$ cat config.mk
export PLATFORM = ihp-sg13g2
export DESIGN_NAME = input_unit
export DESIGN_NICKNAME = d
export VERILOG_FILES = /design/src/rtl/router_pkg.sv /design/src/rtl/flit_fifo.sv /design/src/rtl/input_unit.sv
export SDC_FILE = /design/constraint.sdc
export NUM_CORES = 1
export LEC_CHECK = 0
export ABC_AREA = 0
export BUFFER_PORTS_ARGS = -buffer_cell sg13g2_buf_2
export CORE_ASPECT_RATIO = 0.6
export CORE_MARGIN = 22
export CORE_UTILIZATION = 30
export CTS_CLUSTER_DIAMETER = 150
export DETAILED_ROUTE_END_ITERATION = 10
export GPL_TIMING_DRIVEN = 1
export PLACE_DENSITY = 0.58
export SLEW_MARGIN = 10
export SYNTH_ARGS = -nofsm -noshare
export SYNTH_HDL_FRONTEND = slang
export SYNTH_HIERARCHICAL = 1
export SYNTH_SLANG_ARGS = --single-unit
$ cat constraint.sdc
create_clock -name clk -period 3.12 [get_ports clk]
set_input_delay 0.312 -clock clk [delete_from_list [all_inputs] [get_ports clk]]
set_output_delay 0.312 -clock clk [all_outputs]
set_load 0.01 [all_outputs]
$ cat src/rtl/router_pkg.sv
// Shared router definitions: port indices, flit format and the XY routing helper.
package router_pkg;

    localparam int NUM_OF_PORTS = 5;

    localparam int LOCAL = 0;
    localparam int NORTH = 1;
    localparam int EAST  = 2;
    localparam int SOUTH = 3;
    localparam int WEST  = 4;

    localparam int COORD_W   = 4;
    localparam int PAYLOAD_W = 16;

    typedef enum logic [1:0] {
        HEAD      = 2'd0,
        BODY      = 2'd1,
        TAIL      = 2'd2,
        HEAD_TAIL = 2'd3
    } FLIT_TYPE_t;

    typedef struct packed {
        FLIT_TYPE_t           flit_type;
        logic [COORD_W-1:0]   dest_x;
        logic [COORD_W-1:0]   dest_y;
        logic [PAYLOAD_W-1:0] payload;
    } flit_t;

    typedef struct packed {
        flit_t flit;
    } router_pipeline_bus_t;

    localparam int FLIT_W = $bits(flit_t);

    // Dimension-ordered route: resolve X first, then Y, else deliver locally.
    function automatic logic [NUM_OF_PORTS-1:0] xy_route(
        input logic [COORD_W-1:0] dest_x,
        input logic [COORD_W-1:0] dest_y,
        input logic [COORD_W-1:0] here_x,
        input logic [COORD_W-1:0] here_y
    );
        logic [NUM_OF_PORTS-1:0] r;
        r = '0;
        if (dest_x > here_x)      r[EAST]  = 1'b1;
        else if (dest_x < here_x) r[WEST]  = 1'b1;
        else if (dest_y > here_y) r[NORTH] = 1'b1;
        else if (dest_y < here_y) r[SOUTH] = 1'b1;
        else                      r[LOCAL] = 1'b1;
        return r;
    endfunction

endpackage

$ cat src/rtl/flit_fifo.sv
// Small circular flit buffer; head is read combinationally, no write-to-read bypass.
module flit_fifo #(
    parameter int DEPTH = 4,
    parameter int WIDTH = 8
) (
    input  logic                         clk,
    input  logic                         reset,
    input  logic                         push,
    input  logic                         pop,
    input  logic [WIDTH-1:0]             wdata,
    output logic [WIDTH-1:0]             rdata,
    output logic                         full,
    output logic                         empty,
    output logic [$clog2(DEPTH+1)-1:0]   count
);

    localparam int PTR_W = $clog2(DEPTH);
    localparam int CNT_W = $clog2(DEPTH+1);

    logic [WIDTH-1:0] mem [DEPTH];
    logic [PTR_W-1:0] wr_ptr;
    logic [PTR_W-1:0] rd_ptr;
    logic             do_push;
    logic             do_pop;

    // Full is judged before any same-edge pop, so a pop never makes room for that edge's push.
    assign full    = (count == CNT_W'(DEPTH));
    assign empty   = (count == '0);
    assign do_push = push && !full;
    assign do_pop  = pop && !empty;
    assign rdata   = mem[rd_ptr];

    // Storage: entries are only observed once counted valid, so no reset is needed.
    always_ff @(posedge clk) begin
        if (do_push) mem[wr_ptr] <= wdata;
    end

    // Pointers wrap naturally (power-of-two depth); count tracks pushes minus pops.
    always_ff @(posedge clk) begin
        if (reset) begin
            wr_ptr <= '0;
            rd_ptr <= '0;
            count  <= '0;
        end else begin
            if (do_push) wr_ptr <= wr_ptr + 1'b1;
            if (do_pop)  rd_ptr <= rd_ptr + 1'b1;
            case ({do_push, do_pop})
                2'b10:   count <= count + 1'b1;
                2'b01:   count <= count - 1'b1;
                default: count <= count;
            endcase
        end
    end

endmodule

$ cat src/rtl/input_unit.sv
// Router input port: four-phase link capture into a FIFO, XY route per packet, wormhole switch request.
module input_unit
    import router_pkg::*;
#(
    parameter int                 BUF_DEPTH = 4,
    parameter logic [COORD_W-1:0] LOCAL_X   = '0,
    parameter logic [COORD_W-1:0] LOCAL_Y   = '0
) (
    input  logic                               clk,
    input  logic                               reset,
    input  logic                               i_upstream_req,
    input  router_pipeline_bus_t               i_u2i,
    output logic                               o_upstream_ack,
    output logic [NUM_OF_PORTS-1:0]            o_switch_request,
    input  logic                               i_switch_ack,
    output router_pipeline_bus_t               o_i2s,
    output logic [$clog2(BUF_DEPTH+1)-1:0]     o_occupancy,
    output logic                               o_err
);

    typedef enum logic {IDLE, ACTIVE} state_t;

    state_t                  state;
    logic [NUM_OF_PORTS-1:0] route_q;
    logic                    push;
    logic                    pop;
    logic                    full;
    logic                    empty;
    logic [FLIT_W-1:0]       head_bits;
    flit_t                   head;
    logic                    head_is_start;
    logic                    head_is_end;

    assign head          = flit_t'(head_bits);
    assign head_is_start = (head.flit_type == HEAD) || (head.flit_type == HEAD_TAIL);
    assign head_is_end   = (head.flit_type == TAIL) || (head.flit_type == HEAD_TAIL);

    // A new flit is taken only on the rising half of a handshake, and only if there is room.
    assign push = i_upstream_req && !o_upstream_ack && !full;

    // Orphans are discarded while idle; inside a packet the switch ack drives the pop.
    assign pop = !empty && ((state == IDLE && !head_is_start) ||
                            (state == ACTIVE && i_switch_ack));

    flit_fifo #(
        .DEPTH (BUF_DEPTH),
        .WIDTH (FLIT_W)
    ) u_fifo (
        .clk   (clk),
        .reset (reset),
        .push  (push),
        .pop   (pop),
        .wdata (i_u2i.flit),
        .rdata (head_bits),
        .full  (full),
        .empty (empty),
        .count (o_occupancy)
    );

    // Drive zero when empty so stale storage never leaks to the switch.
    assign o_i2s.flit = empty ? '0 : head;

    // Request is dropped while the buffer is drained mid-packet; the route itself is kept.
    assign o_switch_request = (state == ACTIVE && !empty) ? route_q : '0;

    // Four-phase ack: rises on capture, falls on the first edge that sees req low.
    always_ff @(posedge clk) begin
        if (reset)                o_upstream_ack <= 1'b0;
        else if (push)            o_upstream_ack <= 1'b1;
        else if (!i_upstream_req) o_upstream_ack <= 1'b0;
    end

    // Packet FSM: route on head, hold until the flit closing the packet is popped.
    always_ff @(posedge clk) begin
        if (reset) begin
            state   <= IDLE;
            route_q <= '0;
            o_err   <= 1'b0;
        end else begin
            o_err <= 1'b0;
            case (state)
                IDLE: begin
                    if (!empty) begin
                        if (head_is_start) begin
                            route_q <= xy_route(head.dest_x, head.dest_y, LOCAL_X, LOCAL_Y);
                            state   <= ACTIVE;
                        end else begin
                            o_err <= 1'b1;
                        end
                    end
                end
                ACTIVE: begin
                    if (i_switch_ack && !empty && head_is_end) begin
                        state   <= IDLE;
                        route_q <= '0;
                    end
                end
                default: state <= IDLE;
            endcase
        end
    end

endmodule

# Word level (Yosys, flattened, before mapping)
# Memories as Yosys holds them, arrays and structs flattened. A register that Yosys moved wholly into a read port is not among the register bits.
# Cells that the tools add are included.
# word_totals
memories,1
ram_bits,104
elab_cells,68
inputBits,30
output_inout_bits,36
register_bits,15
# op_classes
bitwise_logic,1
n_lt_le_gt_ge,2
n_reduce_logical,22
n_eq_ne,9
mux,22
add_sub_neg,4
# mem_list
name,depth,width,rd,rd_clocked_by_memory_dff,write_ports,line_no,rtl
u_fifo.mem,4,26,1,1,1,flit_fifo.sv:20,logic [WIDTH-1:0] mem [DEPTH];
# ops
op,count
$mux 26,1
$mux 5,4
$mux 1,11
$logic_and 1x1->1,10
$pmux 5 s2,1
$gt 4x1->1 const B,2
$eq 2x2->1 const B,3
$mux 2,3
$pmux 3 s2,1
$add 2x1->2 const B,2
$logic_not 1->1,4
$ne 2x1->1 const B,2
$ne 2x2->1 const B,2
$add 3x1->3 const B,1
$eq 3x3->1 const B,1
$logic_not 3->1,1
$logic_or 1x1->1,3
$reduce_and 3->1,1
$reduce_or 3->1,1
$sub 3x1->3 const B,1
$eq 2x1->1 const B,1
$logic_not 2->1,1
$pmux 1 s2,1
$reduce_bool 2->1,1
$not 1->1,1

# Longest topological paths before layout
# Gate-level depths: netlist of the first run.
# logic_depth
ltp_word,9
ltp_mapped,12

# By module
# Netlist of the first run, hierarchy kept.
# modules_own_cells
module,instances,cells_per_inst,area_per_inst_um2
flit_fifo,1,313,9445.8
input_unit,1,81,1023.3

# Worst setup path before layout of the first run
# Ideal clock, no wire load.
# synth_timing
path_type,reg2reg
from,register (tool-made name)
to,register u_fifo.count[0]
stages_incl_launch_ff,13
setup_ns,0.125
period_less_slack_ns,1.804
t_arrival_ns,1.678
slack_ns,1.316
required_ns,2.995
path_cell_list,dfrbpq_1 buf_2 buf_2 mux4_1 xnor2_1 nor2_1 a21oi_1 nor2_1 buf_1 mux2_1 nor2_1 or3_2 a21oi_1
# synth_lines
item,line_no,rtl
to (signal assigned),flit_fifo.sv:48,2'b10: count <= count + 1'b1;
to (signal assigned),flit_fifo.sv:49,2'b01: count <= count - 1'b1;
to (signal assigned),flit_fifo.sv:50,default: count <= count;
to (decl),flit_fifo.sv:14,output logic [$clog2(DEPTH+1)-1:0] count

==> impl_metrics.ini, run 1 <==
[clock_tree]
cts.repair.resized = 0
cts_root_buffer = buf_8
clk_pin_slew_worst_paths_ns = 0.02
cts_max_level = 5
post-cts-setup-buffers = 0
numCtsBuffers = 49
ctsHoldBuffers = 0
cts.sinks = 119
worstSkewPairLatency_ns = 0.36
cts_tree = done
clockBufferDepth = 3

[synthesis]
post-synth-top-count-cell = dfrbpq_1
seq_area_frac_synth_pct = 55.7
synth-warning-count = 4
synth_area_mm2 = 0.0105
yosysUniqueCellTypes = 32
synth_top_area_cell = dfrbpq_1
syn_area_per_cell_um2 = 26.6
synth_cells = 394
yosys_register_bits = 119
ys.flop_type = dfrbpq_1
yosys-top-cells-area = dfrbpq_1 56%, mux2_2 9.9%, mux2_1 9.5%, mux4_1 9.5%, nor2b_1 2.7%
synth_top_cell_area_share_pct = 55.7
synthTopCellsByCount = 119 x dfrbpq_1, 55 x mux2_1, 52 x mux2_2

[setup_path]
r2r_slack_ns = 0.95
r2r_start = u_fifo/count[0]
r2r_end = u_fifo/mem[2][18]
r2r_cells = 7
critPathBufInv = 3
worstSetupPathType = flop to output pin
cp.arrival_ns = 2.09
max_stage_delay_ns = 0.44
path_cells = buf_1 -> buf_1 -> mux4_1 -> nor2b_1 -> buf_2
slowest_stage = buf_1
path_max_fanout = 8
crit_family = buffers and inverters
timing.critical_path.mode_cell = buf_1
endpoint_kind = output pin
cp.required_ns = 2.81
startpoint_type = flop

[floorplan]
die-area_mm2 = 0.0538
nWellTaps = 0
die_w_um = 285
start_util_pct = 30.2
die_y_um = 189
core_mm2 = 0.0346
rows = 38
io_pins = 66

[global_routing]
grt_pass1_vias = 3988
antenna_found_initial = 0
grt_pass1_wl_um = 29500
grt_usage_pct = 4.87
grt_max_degree = 17
globalRoute.totalOverflow = 0

[final_layout]
area_growth_syn_to_layout_pct = 25.4
antenna_cells = 0
final_cells = 634
drive_above_1_share_pct = 27.4
final_nets = 657
finish.utilization_pct = 37.9

[drt]
drt_iter0_drc = 106
vias_per_cell = 5.36
num_vias = 3396
wl_per_cell_um = 30.3
ant_nets = 0
wl_um = 19200
dr.pass1.iters = 4
drc_errors = 0

[outcome]
status = complete, but fails checks
violations = fanout limit

[timing]
maxSlewHeadroom_pct = 63.8
final.period_utilization_pct = 76.9
setup_viol = 0
slew_violations = 0
fanout_violations = 1
rsz0062_at_grt = no
hold_viol_final = 0
period_minus_slack_ns = 2.40
finClkSkew_ns = 0.00430
setup_tns_ns = 0
fmax_mhz = 417
tightest_slew_ns = 0.908

[worst_hold_path]
hold_class = input port to flop
worstHoldStart = reset
holdPathStages = 2
min_to = o_upstream_ack

[power_and_ir_drop]
peakVddDrop_v = 0.00351
cellLeakagePower_nw = 1430
power_density_mw_per_mm2 = 418
finalPower_mw = 5.49

[job]
drv_cap = 0

[placement]
portBuffers = 63
gp_congestion = 0.495
dpl.hpwl_um = 14000
placedCellCount = 576
==> layer usage <==
layer,track usage [%],routed length (µm),vias to the layer above
Metal1,-,-,1884
Metal2,10.9,9740,1498
Metal3,8.76,9380,14
Metal4,0,77,0
Metal5,0,0,-
==> layout make-up <==
class	count	area, µm²
Fill cell	2134	21500
Sequential cell	119	5830
Multi-Input combinational cell	236	4010
Clock buffer	49	1500
Tie cell	121	878
Timing Repair Buffer	95	829
Clock inverter	9	49.0
Inverter	5	27.2
==> cell families (layout without fill, tap and decap cells) <==
group / after synthesis / count (layout) / synth area share, %
muxes: 133 / 133 / 28.9
DFF: 119 / 119 / 55.7
and+or+nand+nor: 81 / 81 / 7.21
buffers and inverters: 36 / 158 / 5.82
AOI/OAI and AO/OA: 18 / 18 / 1.61
xor gates and xnor gates: 4 / 4 / 0.555
other: 3 / 121 / 0.208
==> worst reg2reg max path, stage by stage, from the launching register on <==
cell and delay, ns:
dfrbpq_1 0.26, nand2b_2 0.15, nor2_1 0.05, nor3_1 0.16, o21ai_1 0.14, nor3_1 0.72
buf_4 0.36, mux2_2 0.20
==> registers in the layout (all words and copies together), names as in the netlist, named ones only <==
signal	count
state	1
route_q	3
u_fifo/wr_ptr	2
u_fifo/mem	104
o_upstream_ack	1
u_fifo/count	3
u_fifo/rd_ptr	2
o_err	1
==> where the power goes <==
| part | switching, mW | internal (mW) |
|---|---|---|
| Combinational | 0.191 | 0.394 |
| Clock | 0.604 | 1.52 |
| Sequential | 0.147 | 2.63 |
| Total | 0.943 | 4.55 |
==> per-stage QoR <==
step | hold WS (ns) | worst slack [ns] | area, µm²
global placement | 0.295 | 0.970 | 11600
global route | 0.0916 | 0.506 | 13100
floorplan | 0.275 | 1.32 | 11300
CTS | 0.0902 | 0.605 | 13100
finish | 0.109 | 0.720 | 13100
detailed placement | 0.298 | 0.918 | 11600
==> worst max-delay path by stage <==
stage	from	endpoint	cells past startpoint
2_1_floorplan	flop	u_fifo/count[0]	12
3_5_place_dp	u_fifo/count[0]	u_fifo/mem[2][11]	7
3_3_place_gp	i_upstream_req	u_fifo/mem[0][12]	7
6_report	flop	o_i2s[7]	5
5_1_grt	flop	o_i2s[7]	5
4_1_cts	flop	o_i2s[7]	5
==> placed cells by master, fill, tap and decap left out, drive strengths merged, types with 5 or more instances in the layout <==
master  synthesis  layout
nor2b          31      31
a21oi           9       9
mux2          107     107
mux4           26      26
o21ai           9       9
nand2           5       5
buf            31     144
nor2           13      13
tiehi           2     119
dfrbpq        119     119
nand2b          6       6
nor4            5       5
nor3            7       7
inv             5      14
(Power assumes the default switching activity.)
==> run 2, diff against run 1 <==
--- a/config.mk
+++ b/config.mk
@@ -13,7 +13,7 @@
 export CTS_CLUSTER_DIAMETER = 150
 export DETAILED_ROUTE_END_ITERATION = 10
 export GPL_TIMING_DRIVEN = 1
-export PLACE_DENSITY = 0.58
+export PLACE_DENSITY = 0.6
 export SLEW_MARGIN = 10
 export SYNTH_ARGS = -nofsm -noshare
 export SYNTH_HDL_FRONTEND = slang
==> constraint.sdc (replaced) <==
create_clock -name clk -period 2.14 [get_ports clk]
set_input_delay 0.214 -clock clk [delete_from_list [all_inputs] [get_ports clk]]
set_output_delay 0.214 -clock clk [all_outputs]
set_load 0.01 [all_outputs]
==> impl_metrics.ini, run 2 (same netlist as run 1, synthesis figures left out) <==
[outcome]
status = complete, but fails checks
violations = fanout limit

[clock_tree]
cts_tree = done
cts_root_buffer = buf_8
cts_max_level = 5
numCtsBuffers = 49
clockBufferDepth = 3
clk_pin_slew_worst_paths_ns = 0.02
cts.sinks = 119
worstSkewPairLatency_ns = 0.36

[drt]
wl_um = 19000
vias_per_cell = 5.42
drc_errors = 0
wl_metal3_um = 8910
wl_per_cell_um = 29.7
num_vias = 3466
drt_iter0_drc = 108
ant_nets = 0
wl_metal2_um = 10100
route.metal4.wl_um = 50
dr.pass1.iters = 4

[timing]
fanout_violations = 1
fin_hold_ws_ns = 0.0706
hold_viol_final = 0
tightest_slew_ns = 0.436
finClkSkew_ns = 0.00668
fmax_mhz = 534
rsz0062_at_grt = no
setup_viol = 0
setup_tns_ns = 0
final.period_utilization_pct = 87.4
fin_ws_ns = 0.269
maxSlewHeadroom_pct = 82.6
period_minus_slack_ns = 1.87
slew_violations = 0

[setup_path]
r2r_cells = 7
endpoint_kind = output pin
path_max_fanout = 8
startpoint_type = flop
cp.arrival_ns = 1.66
worstSetupPathType = flop to output pin
cp.required_ns = 1.93

[global_routing]
grt_pass1_wl_um = 29400
grt_max_degree = 17
grt_pass1_vias = 4086
antenna_found_initial = 0
grt_usage_pct = 4.83
globalRoute.totalOverflow = 0

[final_layout]
largest_register_ff_count = 104
finish.utilization_pct = 38.1
reg_top3 = u_fifo/mem: 104 flops, route_q: 3 flops, u_fifo/count: 3 flops
multiInputGateArea_mm2 = 0.00401
antenna_cells = 0
final_nets = 663
area_growth_syn_to_layout_pct = 25.9
postLayoutCellArea_mm2 = 0.0132
final_cell_mix = 119 x dfrbpq_1, 119 x tiehi, 75 x buf_2, 55 x mux2_1, 52 x mux2_2
drive_above_1_share_pct = 28.3
nFillCells = 2084
final_cells = 640
area.sequential_mm2 = 0.00583
regMostFlops = u_fifo/mem

[placement]
dpl.hpwl_um = 14300
pre_cts_ws_ns = 0.310
gp_congestion = 0.491
placedCellCount = 580
dpl_cell_area_mm2 = 0.0116
portBuffers = 63

[power_and_ir_drop]
switching_share_pct = 17.1
finalPower_mw = 8.00
power_density_mw_per_mm2 = 607
p_int_mw = 6.63
pwr-share-seq_pct = 50.4
p_comb_share_pct = 10.7
clockPowerShare_pct = 38.8
cellLeakagePower_nw = 1440
netSwitchingPower_mw = 1.37
peakVddDrop_v = 0.00768

[floorplan]
rows = 38
die_w_um = 285
die_y_um = 189
io_pins = 66
nWellTaps = 0
core_mm2 = 0.0346
start_util_pct = 30.2
die-area_mm2 = 0.0538

[worst_hold_path]
holdPathStages = 2
hold_class = input port to flop
worstHoldStart = i_u2i[23]

[job]
drv_cap = 0
## run 2: power by group through the flow
| stage | Clock, mW | Sequential [mW] | Combinational, mW |
|---|---|---|---|
| 2_1_floorplan | 0 | 3.98 | 0.724 |
| 3_3_place_gp | 0 | 4.04 | 0.839 |
| 3_5_place_dp | 0 | 4.06 | 0.858 |
| 4_1_cts | 3.14 | 4.04 | 0.871 |
| 5_1_grt | 3.27 | 4.08 | 0.939 |
| 6_report | 3.11 | 4.04 | 0.859 |
## run 2: area by class of cell
class,instances,share of cell area [%]
tie cells,121,6.66
clock buffers,49,11.4
repair buffers,101,6.73
flip-flops and latches,119,44.2
inverters,5,0.206
clock inverters,9,0.372
multi-input cells,236,30.4
## run 2: routing by layer
layer	GRT usage, %	share of wire (%)
Metal2	11.1	53
Metal3	8.49	47
Metal4	0	0.26
Metal5	0	0
## run 2: worst max-delay path, cell delays in order (launching register included)
cell and delay, ns:
dfrbpq_1 0.27, buf_1 0.27, buf_2 0.29, mux4_1 0.29
nor2b_1 0.08, buf_2 0.09
## run 2: worst paths after layout
check / to / slack [ns]
max: o_i2s[14] / 0.27
min reg2reg: u_fifo/mem[3][0] / 0.32
min: u_fifo/mem[3][23] / 0.07
max reg2reg: route_q[0] / 0.33
## run 2: repair_timing
action                                 in CTS  in global routing
endpoints found under the hold margin       3                  0
hold buffers                                2                  0
setup endpoints to repair                   0                  8
gates resized for setup                     0                  1
setup buffers                               0                  0
